[src/rtl/ps2_pkg.sv]
// Shared PS/2 receiver types and constants: frame FSM states, prefix bytes, frame geometry.
package ps2_pkg;

  typedef enum logic [1:0] {
    ST_IDLE   = 2'd0,
    ST_DATA   = 2'd1,
    ST_PARITY = 2'd2,
    ST_STOP   = 2'd3
  } ps2_state_e;

  localparam logic [7:0]  PS2_BREAK     = 8'hF0;
  localparam logic [7:0]  PS2_EXT       = 8'hE0;
  localparam int unsigned PS2_FRAME_LEN = 11;
  // Start, parity and stop bits surround the data byte.
  localparam int unsigned PS2_DATA_BITS = PS2_FRAME_LEN - 3;

endpackage

[src/rtl/ps2_sync_filter.sv]
// 2-FF synchronizer followed by a glitch filter; the filtered level changes only after the
// synchronized input holds a new value for FILTER_LEN cycles. o_fall pulses on a filtered 1->0.
module ps2_sync_filter #(
  parameter int unsigned FILTER_LEN = 8
) (
  input  logic clk,
  input  logic reset_n,
  input  logic i_raw,
  output logic o_sync,
  output logic o_level,
  output logic o_fall
);

  localparam int unsigned CNT_W = (FILTER_LEN > 1) ? $clog2(FILTER_LEN) : 1;

  logic [1:0]       r_sync;
  logic             r_level;
  logic             r_fall;
  logic [CNT_W-1:0] r_cnt;

  always_ff @(posedge clk or negedge reset_n) begin
    if (!reset_n) begin
      r_sync  <= '0;
      r_level <= 1'b0;
      r_fall  <= 1'b0;
      r_cnt   <= '0;
    end else begin
      r_sync <= {r_sync[0], i_raw};
      r_fall <= 1'b0;
      if (r_sync[1] == r_level) begin
        r_cnt <= '0;
      end else if (r_cnt == CNT_W'(FILTER_LEN - 1)) begin
        r_level <= r_sync[1];
        r_cnt   <= '0;
        r_fall  <= r_level;
      end else begin
        r_cnt <= r_cnt + CNT_W'(1);
      end
    end
  end

  assign o_sync  = r_sync[1];
  assign o_level = r_level;
  assign o_fall  = r_fall;

endmodule

[src/rtl/ps2_keyboard_rx.sv]
// PS/2 keyboard receiver: deserializes 11-bit frames into scan codes and tracks the held key
// through make/break/extended prefixes.
module ps2_keyboard_rx
  import ps2_pkg::*;
#(
  parameter int unsigned FILTER_LEN     = 8,
  parameter int unsigned TIMEOUT_CYCLES = 50000
) (
  input  logic       clk,
  input  logic       reset_n,
  input  logic       ps2_clk,
  input  logic       ps2_data,
  output logic [7:0] code,
  output logic       code_valid,
  output logic       frame_err,
  output logic [7:0] key_code,
  output logic       key_down
);

  localparam int unsigned TMO_W = $clog2(TIMEOUT_CYCLES + 1);

  logic w_strobe, w_clk_sync, w_clk_level;
  logic w_data, w_data_level, w_data_fall;
  logic w_unused;

  ps2_sync_filter #(.FILTER_LEN(FILTER_LEN)) u_clk_filt (
    .clk(clk), .reset_n(reset_n), .i_raw(ps2_clk),
    .o_sync(w_clk_sync), .o_level(w_clk_level), .o_fall(w_strobe)
  );

  ps2_sync_filter #(.FILTER_LEN(FILTER_LEN)) u_data_filt (
    .clk(clk), .reset_n(reset_n), .i_raw(ps2_data),
    .o_sync(w_data), .o_level(w_data_level), .o_fall(w_data_fall)
  );

  assign w_unused = &{1'b0, w_clk_sync, w_clk_level, w_data_level, w_data_fall};

  ps2_state_e       r_state, w_next;
  logic [7:0]       r_shift;
  logic [2:0]       r_bit_cnt;
  logic             r_par_ok;
  logic [TMO_W-1:0] r_tmo;
  logic [7:0]       r_code, r_key_code;
  logic             r_code_valid, r_frame_err, r_key_down, r_brk, r_ext;
  logic             w_timeout, w_valid_c, w_err_c;

  // A strobe in the same cycle as the limit wins over the timeout.
  assign w_timeout = (r_state != ST_IDLE) && !w_strobe && (r_tmo == TMO_W'(TIMEOUT_CYCLES - 1));

  always_ff @(posedge clk or negedge reset_n) begin
    if (!reset_n) r_state <= ST_IDLE;
    else          r_state <= w_next;
  end

  always_comb begin
    w_next = r_state;
    case (r_state)
      ST_IDLE:   if (w_strobe && !w_data) w_next = ST_DATA;
      ST_DATA:   if (w_strobe && r_bit_cnt == 3'(PS2_DATA_BITS - 1)) w_next = ST_PARITY;
      ST_PARITY: if (w_strobe) w_next = ST_STOP;
      ST_STOP:   if (w_strobe) w_next = ST_IDLE;
      default:   w_next = ST_IDLE;
    endcase
    if (w_timeout) w_next = ST_IDLE;
  end

  always_comb begin
    w_valid_c = 1'b0;
    w_err_c   = w_timeout;
    if (w_strobe) begin
      case (r_state)
        ST_IDLE: w_err_c = w_data;
        ST_STOP: begin
          w_valid_c = w_data && r_par_ok;
          w_err_c   = !(w_data && r_par_ok);
        end
        default: ;
      endcase
    end
  end

  // Frame datapath: shift register, bit counter, parity, idle timeout.
  always_ff @(posedge clk or negedge reset_n) begin
    if (!reset_n) begin
      r_shift      <= '0;
      r_bit_cnt    <= '0;
      r_par_ok     <= 1'b0;
      r_tmo        <= '0;
      r_code       <= '0;
      r_code_valid <= 1'b0;
      r_frame_err  <= 1'b0;
    end else begin
      if (w_strobe || r_state == ST_IDLE || w_timeout) r_tmo <= '0;
      else                                            r_tmo <= r_tmo + TMO_W'(1);
      if (w_strobe) begin
        case (r_state)
          ST_IDLE:   r_bit_cnt <= '0;
          ST_DATA: begin
            r_shift   <= {w_data, r_shift[7:1]};
            r_bit_cnt <= r_bit_cnt + 3'(1);
          end
          ST_PARITY: r_par_ok <= ^{r_shift, w_data};
          default: ;
        endcase
      end
      r_code_valid <= w_valid_c;
      r_frame_err  <= w_err_c;
      if (w_valid_c) r_code <= r_shift;
    end
  end

  // Held-key tracker driven by accepted bytes.
  always_ff @(posedge clk or negedge reset_n) begin
    if (!reset_n) begin
      r_key_code <= '0;
      r_key_down <= 1'b0;
      r_brk      <= 1'b0;
      r_ext      <= 1'b0;
    end else if (r_code_valid) begin
      if (r_code == PS2_BREAK) begin
        r_brk <= 1'b1;
      end else if (r_code == PS2_EXT) begin
        r_ext <= 1'b1;
      end else begin
        r_brk <= 1'b0;
        r_ext <= 1'b0;
        if (!r_ext) begin
          if (r_brk) begin
            if (r_code == r_key_code) begin
              r_key_code <= '0;
              r_key_down <= 1'b0;
            end
          end else begin
            r_key_code <= r_code;
            r_key_down <= 1'b1;
          end
        end
      end
    end else if (r_frame_err) begin
      r_brk <= 1'b0;
      r_ext <= 1'b0;
    end
  end

  assign code       = r_code;
  assign code_valid = r_code_valid;
  assign frame_err  = r_frame_err;
  assign key_code   = r_key_code;
  assign key_down   = r_key_down;

endmodule

[config.mk]
export PLATFORM = asap7
export DESIGN_NAME = ps2_keyboard_rx
export DESIGN_NICKNAME = d
export VERILOG_FILES = /design/src/rtl/ps2_pkg.sv /design/src/rtl/ps2_sync_filter.sv /design/src/rtl/ps2_keyboard_rx.sv
export SDC_FILE = /design/constraint.sdc
export NUM_CORES = 1
export LEC_CHECK = 0
export ABC_AREA = 1
export BUFFER_PORTS_ARGS = -buffer_cell BUFx2_ASAP7_75t_R
export CAP_MARGIN = 25
export CORE_ASPECT_RATIO = 1.75
export CORE_MARGIN = 0.75
export CORE_UTILIZATION = 45
export CORNER = BC
export DETAILED_ROUTE_END_ITERATION = 16
export PLACE_DENSITY = 0.66
export SETUP_SLACK_MARGIN = 40.0
export SLEW_MARGIN = 20
export SYNTH_ARGS = -nofsm -noshare
export SYNTH_HDL_FRONTEND = slang
export SYNTH_SLANG_ARGS = --single-unit
[constraint.sdc]
# times in ps, capacitances in fF
create_clock -name clk -period 165 [get_ports clk]
set_input_delay 24.75 -clock clk [delete_from_list [all_inputs] [get_ports clk]]
set_output_delay 24.75 -clock clk [all_outputs]
set_load 0.5 [all_outputs]
---- After elaboration in Yosys (flattened, before gate mapping) ----
Index checks and enable logic that the tools add are counted.
storage, ports and cells
  register bits after elaboration ......... 60
  bits in latches ......................... 0
  bits in writable memories ............... 0
  memory bits (read-only) ................. 0
  output and inout bits ................... 19
  memories ................................ 0
operators by class
  $add $sub $neg .......................... 3
  multipliers ............................. 0
  div/mod/pow operators ................... 0
  order comparisons ....................... 0
  equal/unequal tests ..................... 17
  shift operators ......................... 0
  mux-type cells .......................... 27
  bitwise gates (word level) .............. 4
  reductions and logical operators ........ 23
operator list
  operator                 count
  $add A16 B1 Y16 const B  1
  $eq A16 B16 Y1 const B   1
  $eq A8 B8 Y1 const B     2
  $mux W16                 1
  $mux W8                  2
  $mux W1                  14
  $reduce_and A2 Y1        6
  $mux W2                  5
  $ne A3 B3 Y1 const B     3
  $reduce_xor A9 Y1        1
  $eq A8 B8 Y1             1
  $pmux W2 S4              1
  $add A3 B1 Y3 const B    2
  $eq A3 B3 Y1 const B     2
  $mux W3                  2
  $ne A3 B2 Y1 const B     2
  $pmux W3 S2              1
  $reduce_bool A2 Y1       3
  $logic_and A1 B1 Y1      5
  $reduce_and A5 Y1        1
  $eq A2 B2 Y1 const B     2
  $not A1 Y1               4
  $reduce_and A4 Y1        1
  $logic_not A1 Y1         3
  7 further kinds          8

---- Depth between registers and ports, before layout ----
Gate-level depths: netlist (run 1).
  depth in word-level cells ............... 5
  gate-level depth with buffers ........... 9

---- Hierarchy ----
Synthesis (run 1) repeated with hierarchy kept, for this count alone.
unflattened totals
  cell total of the unflattened synthesis .. 355
  area total of the unflattened synthesis .. 53.611 um2
modules (own cells, without submodules)
  module           instances  cells an instance  area each (um2)  seq. area each (um2)
  ps2_keyboard_rx  1          301                44.279           19.333
  ps2_sync_filter  2          27                 4.666            2.654

---- Worst setup path after synthesis (run 1) ----
OpenSTA, ideal clock, no wires.
  path kind ............................... reg-to-reg
  start ................................... reg r_tmo[0]
  end ..................................... reg r_tmo[12]
  setup time .............................. 14.5 ps
  data arrival time ....................... 173.8 ps
  required time ........................... 150.5 ps
  path slack .............................. -23.3 ps
  stages on the path, launching flop included .. 10
  clock period less this slack ............ 188.3 ps
  path through ............................ DFFASRHQNx1 -> NOR2x2 -> NAND2x2 -> INVx4 -> NAND2x2 -> NOR2x2 -> NOR2x2 -> INVx6 -> AOI21x1 -> AND2x4
on the way
  longest elaborated chain between the ends .. 4
  elaborated cells between the ends (all ways) .. 5
RTL lines
  what                                                                     RTL line               source
  start: declaration                                                       ps2_keyboard_rx.sv:42  logic [TMO_W-1:0] r_tmo;
  start signal: assignment                                                 ps2_keyboard_rx.sv:94  else r_tmo <= r_tmo + TMO_W'(1);
  parallel branches: the longest is 3 deep, another holds $add A16 B1 Y16  n/a
  $mux W16 *                                                               ps2_keyboard_rx.sv:93  if (w_strobe || r_state == ST_IDLE || w_timeout) r_tmo <= '0;
Mark *: on every way between the ends.
A chain may end at the register's enable or synchronous reset.

---- Final worst setup path (run 1) ----
  start ................................... reg r_tmo[1]
  end ..................................... reg r_tmo[2]
The elaborated chain is that of the path after synthesis.

==> results of run 1 <==
[cell usage in the layout, fill, tap and decap left out, types with 12 or more instances in the layout]
master	Yosys	final
INVx1_ASAP7_75t_R	49	28
TIEHIx1_ASAP7_75t_R	1	60
DFFASRHQNx1_ASAP7_75t_R	60	60
AO21x1_ASAP7_75t_R	21	20
BUFx3_ASAP7_75t_R	3	119
NOR2x2_ASAP7_75t_R	6	12
NAND2x1_ASAP7_75t_R	32	31
OAI21x1_ASAP7_75t_R	22	22
BUFx6f_ASAP7_75t_R	1	15
BUFx2_ASAP7_75t_R	3	14
AND3x1_ASAP7_75t_R	16	15
NOR2x1_ASAP7_75t_R	38	32
INVx2_ASAP7_75t_R	8	22
[worst min-delay path, cell delays in order]
cell and delay [ps]:
BUFx2_ASAP7_75t_R 10, BUFx2_ASAP7_75t_R 11, BUFx2_ASAP7_75t_R 13, BUFx2_ASAP7_75t_R 14
[kinds of logic (layout without fill, tap and decap cells)]
kind of cell | after synthesis | in the layout | share of synthesized area
compound gates | 62 | 62 | 0.134
flops | 60 | 60 | 0.462
buf+inv | 66 | 222 | 0.0699
xor+xnor | 21 | 21 | 0.0685
simple gates | 128 | 128 | 0.264
other cells | 1 | 60 | 0.000889
[worst min path at each step]
stage,to,slack [ps],cells after the start
after floorplan,code[0],8,0
after global placement,key_code[0],20,1
after detailed placement,key_code[0],21,1
after CTS,key_code[0],4,4
after global routing,key_code[0],4,4
final,key_code[0],5,4
[state kept, by name (all words and copies together) (netlist names)]
signal / cells
r_ext: 1
r_state: 2
r_tmo: 16
r_brk: 1
u_clk_filt.o_fall: 1
code: 8
r_shift: 8
frame_err: 1
r_par_ok: 1
r_bit_cnt: 3
key_down: 1
code_valid: 1
key_code: 8
u_clk_filt.r_sync: 2
u_clk_filt.o_level: 1
u_clk_filt.r_cnt: 3
u_data_filt.r_sync: 2
[cell type report]
| type | count | area share |
|---|---|---|
| Multi-Input combinational cell | 211 | 0.335 |
| Sequential cell | 60 | 0.323 |
| Timing Repair Buffer | 146 | 0.191 |
| Clock inverter | 3 | 0.00331 |
| Tap cell | 102 | 0.0422 |
| Timing Repair inverter | 1 | 0.000828 |
| Clock buffer | 13 | 0.0209 |
| Inverter | 59 | 0.0468 |
| Tie cell | 60 | 0.0373 |
[synthesized netlist by cell type, types with 2 or more instances]
cell type                count
NOR3x1_ASAP7_75t_R           4
AO21x1_ASAP7_75t_R          21
NOR2x2_ASAP7_75t_R           6
OR2x2_ASAP7_75t_R            3
BUFx3_ASAP7_75t_R            3
INVx2_ASAP7_75t_R            8
NAND2x1_ASAP7_75t_R         32
AND2x2_ASAP7_75t_R           9
AND2x4_ASAP7_75t_R           2
AOI21x1_ASAP7_75t_R          8
AO32x1_ASAP7_75t_R           2
OAI21x1_ASAP7_75t_R         22
INVx1_ASAP7_75t_R           49
XNOR2x2_ASAP7_75t_R         10
NAND3x1_ASAP7_75t_R          8
AND3x1_ASAP7_75t_R          16
XOR2x2_ASAP7_75t_R          11
AND4x1_ASAP7_75t_R           4
BUFx2_ASAP7_75t_R            3
DFFASRHQNx1_ASAP7_75t_R     60
NOR2x1_ASAP7_75t_R          38
NAND2x2_ASAP7_75t_R          3
OA21x2_ASAP7_75t_R           7
[repair_timing]
action                                  4_1_cts  5_1_grt
pin swaps                                    19       16
hold buffers                                  9        0
gates resized for setup                      54        8
endpoints found under the setup margin       71       71
gates cloned                                  1        0
hold endpoints to repair                     10        0
setup buffers                                30       15
[per-layer routing]
layer | vias up | wire (um) | share of wire
M7 | - | 0 | 0
M4 | 16 | 33 | 0.036
M3 | 92 | 587 | 0.65
M6 | 0 | 0 | 0
M1 | 1417 | - | -
M2 | 1945 | 269 | 0.30
M5 | 0 | 18 | 0.020
[metrics by stage]
stage	utilization	TNS (ps)	total power [W]	std cells	worst slack, ps
floorplan	-	-152	0.000761	397	-21.0
global placement	0.576	-138	0.000914	584	-8.85
detailed placement	0.576	-161	0.000916	584	-9.42
CTS	0.635	-157	0.00138	640	-10.2
global route	0.649	-305	0.00147	655	-17.9
finish	0.649	-181	0.00142	655	-12.0
[where the power goes]
group | internal, W | total [W] | switching [W]
Clock | 0.000222 | 0.000427 | 0.000204
Sequential | 0.000387 | 0.000421 | 0.0000339
Combinational | 0.000270 | 0.000572 | 0.000302
Total | 0.000879 | 0.00142 | 0.000540
==> results, run 1 <==
- The signal on the critical path passes through NOR2x2 > NAND2x2 > INVx4 > NAND2x2 > NOR2x2 > NOR2x2 > BUFx6f > AND3x1.
- Yosys attributes the largest share of cell area to DFFASRHQNx1_ASAP7_75t_R 46%, NOR2x1_ASAP7_75t_R 6.8%, NAND2x1_ASAP7_75t_R 5.7%.
- The die covers 144 sq um.
- For this run, global-route usage on M3 was measured as 0.223.
- For this run, the register share of the synthesized area comes to 0.462.
- The number of distinct standard cells referenced by the synthesized netlist is 32.
- Each instance of the synthesized netlist takes up on average 0.146 sq um.
- The run finished, with violations left.
- The insertion delay to the later sink of the worst-skew pair is 47 ps.
- The worst-margin pin slew is 102 ps.
- The combined flip-flop and latch cell area is 22.7 sq um.
- Power spread over the standard cell area amounts to 20100 nW/um^2.
- The biggest area consumer among synthesized cells is DFFASRHQNx1_ASAP7_75t_R.
- The number of standard cells after synthesis is 338.
- The most used flip-flop cell after synthesis is DFFASRHQNx1_ASAP7_75t_R.
- Before antenna repair, the detailed router went through 4 iterations.
- For this run, design rule violations remaining after detail routing come to 0.
- The area growth from synthesis to final layout is 43.2%.
- The final critical-path required period is 177 ps.
- The number of setup violations in the final report is 25.
- The x dimension of the die is 9.40 um.
- Final hold analysis gives a worst-case slack of 5.02 ps.
- The capture point of the critical path is r_tmo[2].
- At the worst endpoint, the arrival time is 209 ps.
- The source of the worst register-to-register timing path is r_tmo[1].
- The critical path buffer and inverter count is 2.
- The number of max-cap violations is 0.
- Setup repair after global routing could not meet its margin everywhere.
- The proportion of netlist area held by the largest area contributor is 0.462.
- In the global route stage, overall resource usage came out at 0.0840.
- The maximum clock frequency is 5650 MHz.
- The worst supply voltage drop on vdd is 0.00595 V.
- The row count is 51.
- The kind of cell adding the most delay to the critical path is simple AND/OR/NAND/NOR gates.
- Once routing completed, OpenROAD measured the worst setup slack at -12.0 ps.
- The type of the setup path with the least slack is flop to flop.
- The worst-case register-to-register setup slack is -12 ps.
- The first global-routing pass estimated 1.52 mm of wire.
- The final global-route overflow total is 0.
- The clock tree synthesis step divided the H-tree into 3 levels.
- The checks that failed: negative setup slack.
- Of the available clock period, the critical path in the final layout requires 1.07.
- The share of async-settable or async-resettable flops after synthesis is 1.00.
- The TritonCTS clock tree is done.
- The critical path startpoint is r_tmo[1].
- The filler cell count is 596.
- The tightest slew margin relative to the limit is 0.681.
- The number of failing hold endpoints at the final stage is 0.
- Measured along the y axis, the die boundary spans 15.3 um.
- Using the TritonRoute via totals, the vias-per-cell ratio works out to 5.30.
- The worst min-delay path class is input pin to async pin.
- The count of final max-slew check failures was 0.
- The worst-case clock buffer depth is 2.
- The clock transition time at the flip-flop clock pins of the worst setup and hold paths is 16 ps.
- The critical path required time is 197 ps.
- The summed area of non-filler cells in the final layout is 70.5 sq um.
- Buffers placed on the I/O ports in this run total 22.
- Routability-driven placement finished with a final weighted congestion of 0.534.
- The most congested layer reported by global routing is M3.
- The first routing iteration left 49 violations.
- Of all nets on the critical path, the largest fanout is 5.
- The maximum number of pins on one net before global-route repair is 59.
- The via count of the first global-routing pass is 3523.
- For this run, the number of Yosys warnings is 1.
- Summing all placed instances gives a cell area of 62.5 sq um.
- The cell that appears most often on the critical path is NOR2x2_ASAP7_75t_R.
- Of the cells placed in the final design, the portion with a size suffix greater than 1 is 0.463.
- The cell at the root of the clock tree is BUFx4_ASAP7_75t_R.
- The total stage count of the critical path is 8.
- STA classifies the critical path startpoint as a flop.
- The slowest cell on the critical path is DFFASRHQNx1_ASAP7_75t_R.
- For this run, global-route usage on M2 was measured as 0.128.
- The endpoint of the lowest-slack register-to-register path is r_tmo[2].
- Pin placement for this block handled 23 I/O pins.
- The region available for standard cell placement spans 109 sq um.
- The sort of element at the end of the critical path is a flop.
- In this run the remaining antenna-violating nets after routing total 0.
- The total number of vias is 3470.
- The multi-input combinational cells in the finished layout cover a total of 23.6 sq um.
- The leakage power summed over all cells is 45.4 nW.
- The final net count is 552.
- For this run, global-route usage on M4 was measured as 0.0192.
- The cell area after synthesis is 49.2 sq um.
- The total clock buffers created by CTS is 9.
- The number of antenna diodes in the final layout is 0.
- The final setup skew is 3.70 ps.
- The clock drives 60 sinks.
- The largest stage delay on the critical path is 52 ps.
- The post-detailed-routing wire length is 908 um.
- The initial standard-cell utilization of the core is 0.453.
- For the worst flop-to-flop path, the logic depth is 8.
- Once detailed placement completed, the half-perimeter wirelength came to 669 um.
- The average detailed-routed wire length per instance is 1.39 um.
- The flip-flop and latch count after synthesis is 60.
(Power assumes the default switching activity.)
==> run 2: changes to the inputs <==
Settings changed: BUFFER_PORTS_ARGS -buffer_cell BUFx2_ASAP7_75t_R to unset, CELL_PAD_IN_SITES_DETAIL_PLACEMENT set to 1, CELL_PAD_IN_SITES_GLOBAL_PLACEMENT set to 1, CORE_UTILIZATION 45 to 35, DONT_BUFFER_PORTS set to 1, PLACE_DENSITY 0.66 to unset, PLACE_DENSITY_LB_ADDON set to 0.1.
==> results, run 2 (synthesized netlist as in run 1, its figures left out) <==
- The post-detailed-routing wire length is 958 um (+5.5%).
- The count of pins on the block boundary came to 23 (unchanged).
- STA classifies the critical path startpoint as a flop.
- The count of final max-slew check failures is 0 (unchanged).
- In the layout the commonest cells are 76 x BUFx3_ASAP7_75t_R, 60 x DFFASRHQNx1_ASAP7_75t_R, 60 x TIEHIx1_ASAP7_75t_R.
- The minimum setup slack after placement came to -8.86 ps (+0.558 ps).
- The average detailed-routed wire length per instance was 1.53 um (+11%).
- The insertion delay to the later sink of the worst-skew pair is 47 ps (about the same).
- The global router's overall resource usage is 0.0699 (-0.0141).
- The worst hold margin is 10.3 ps (+5.32 ps).
- The H-tree depth was 3 (unchanged).
- The number of setup violations in the final report is 25 (unchanged).
- The sort of element at the end of the critical path is a flop.
- The DRC violations left is 0 (unchanged).
- The detailed-route vias per instance is 5.18 (-2.3%).
- The filler cell count came to 955 (+60%).
- The summed area of non-filler cells in the final layout is 68.1 sq um (-3.4%).
- The power density normalized to cell area is 22000 nW/um^2 (+9.0%).
- The first-pass iteration count of the detailed router is 3 (-1).
- The final critical-path share of the clock period is 1.06 (-0.0134).
- The type of the setup path with the least slack is flop to flop.
- The area growth from synthesis to final layout is 38.4%.
- The CTS sink count is 60 (unchanged).
- The proportion of layout cells with a drive suffix above 1 came to 0.421 (-0.0422).
- The last weighted congestion value of the routability-driven placer was 0.534 (-0.15%).
- The row count is 57 (+12%).
- In this run the clock root is driven by a BUFx4_ASAP7_75t_R.
- The via count of the first global-routing pass is 3442 (-2.3%).
- The worst-case clock buffer depth is 2 (unchanged).
- The total number of vias is 3235 (-6.8%).
- The detailed placement HPWL is 744 um (+11%).
- The number of flip-flops in the largest register is 16 (unchanged).
- The final global-route overflow total is 0 (unchanged).
- The first-pass GRT wire length was 1.58 mm (+4.6%).
- The area of the core is 137 sq um (+26%).
- The register with the most flip-flops is r_tmo.
- The total cell area at the placement stage is 61.1 sq um (-2.2%).
- The number of nets with antenna violations after routing was 0 (unchanged).
- The flow ran to the end, but the final reports show violations.
- The number of port buffers was 0 (-100%).
- The startpoint identified for the worst register-to-register timing path is r_tmo[1].
- The initial standard-cell utilization of the core is 0.359 (-0.0944).
- The final worst slack is -9.84 ps (+2.20 ps).
- Setup repair after global routing could not meet its margin everywhere.
- The checks that failed: negative setup slack.
- The critical-path maximum fanout was 4 (-1).
- In this run the worst hold path is classified as input pin to flop.
- The final critical-path required period is 175 ps (-2.20 ps).
- The number of failing hold endpoints at the final stage is 0 (unchanged).
- The tightest slew margin relative to the limit is 0.370 (-0.312).
- The core utilization of the finished layout is 0.497 (-0.152).
- In this run the most critical hold path is launched from ps2_clk.
- The worst-margin pin slew is 202 ps (+99.7 ps).
- The number of max-cap violations is 0 (unchanged).
- The number of DRC markers after the initial detailed-route iteration was 48 (-2.0%).
- The x dimension of the die is 10.5 um (+11%).
- The leakage power summed over all cells is 41.6 nW (-8.4%).
- The maximum number of pins on one net before global-route repair is 61 (+3.4%).
- The maximum clock frequency was 5720 MHz (+1.3%).
- The final setup skew is 3.42 ps (-0.277 ps).
- The critical path required time is 198 ps (about the same).
- The worst supply voltage drop on vdd is 0.00794 V (+33%).
- The clock transition time at the flip-flop clock pins of the worst setup and hold paths came to 18 ps (about the same).
- The total clock buffers created by CTS is 9 (unchanged).
- TritonCTS built the clock tree.
- The final net count is 510 (-7.6%).
- The most common cell after layout, fill and taps aside is BUFx3_ASAP7_75t_R.
- The floorplan die area is 180 sq um (+25%).
- The antenna cell count came to 0 (unchanged).
- The die boundary height is 17.2 um (+12%).
- The most critical setup path has its startpoint at r_tmo[1].
- The signal arrival time at the worst endpoint was 207 ps (about the same).
-- run 2: changes by cell type in the layout (fill, tap and decap cells not counted), sizes merged --
cell,delta
CKINVDC,+1
BUF,-44
INV,+1
-- run 2: worst max-delay path, cell delays in order (launching register included) --
cell and delay (ps):
DFFASRHQNx1_ASAP7_75t_R 50, NOR2x2_ASAP7_75t_R 15, NAND2x2_ASAP7_75t_R 14, INVx4_ASAP7_75t_R 7, NAND2x2_ASAP7_75t_R 10, NOR2x2_ASAP7_75t_R 11
NOR2x2_ASAP7_75t_R 16, BUFx3_ASAP7_75t_R 17, AND3x1_ASAP7_75t_R 17
-- run 2: per-stage QoR --
| step | TNS (ps) | instances | total power, W |
|---|---|---|---|
| finish | -134 | 625 | 0.00149 |
| global route | -306 | 625 | 0.00155 |
| CTS | -169 | 619 | 0.00147 |
| detailed placement | -132 | 573 | 0.000924 |
| global placement | -102 | 573 | 0.000920 |
| floorplan | -152 | 397 | 0.000761 |
-- run 2: what timing repair did --
item,CTS,global route
endpoints found under the hold margin,62,0
hold buffers,9,0
pin swaps,30,18
setup buffers,20,6
cloned,1,0
resized for setup,46,14
setup endpoints to repair,71,71
-- run 2: final cells by class --
cell class | count | area (sq um) | share of cell area
Clock buffer | 11 | 1.39 | 0.0203
Clock inverter | 5 | 0.700 | 0.0103
Inverter | 59 | 3.35 | 0.0493
Multi-Input combinational cell | 211 | 23.9 | 0.350
Sequential cell | 60 | 22.7 | 0.334
Tap cell | 114 | 3.32 | 0.0488
Tie cell | 60 | 2.62 | 0.0385
Timing Repair Buffer | 104 | 10.0 | 0.148
Timing Repair inverter | 1 | 0.0583 | 0.000857
-- run 2: per-layer routing --
layer	GRT usage	wire, um	vias up
M7	0	0	-
M2	0.106	284	1823
M3	0.184	611	61
M6	0	0	0
M5	0.0193	22	0
M1	-	-	1333
M4	0.0202	40	18
-- run 2: path summary, 6_finish.rpt --
path	endpoint	slack, ps	cells past startpoint
min in group asynchronous	key_code[1]	17	1
worst max-delay path	r_tmo[7]	-10	8
max in group asynchronous	r_tmo[7]	110	1
worst min-delay path	u_clk_filt.r_sync[0]	10	4
worst max register to register	r_tmo[7]	-10	8
worst min register to register	u_data_filt.r_sync[1]	30	1
-- run 2: power breakdown --
part | total (W) | internal (W) | switching [W]
clock | 0.000472 | 0.000234 | 0.000238
combinational | 0.000602 | 0.000291 | 0.000311
sequential | 0.000421 | 0.000386 | 0.0000349
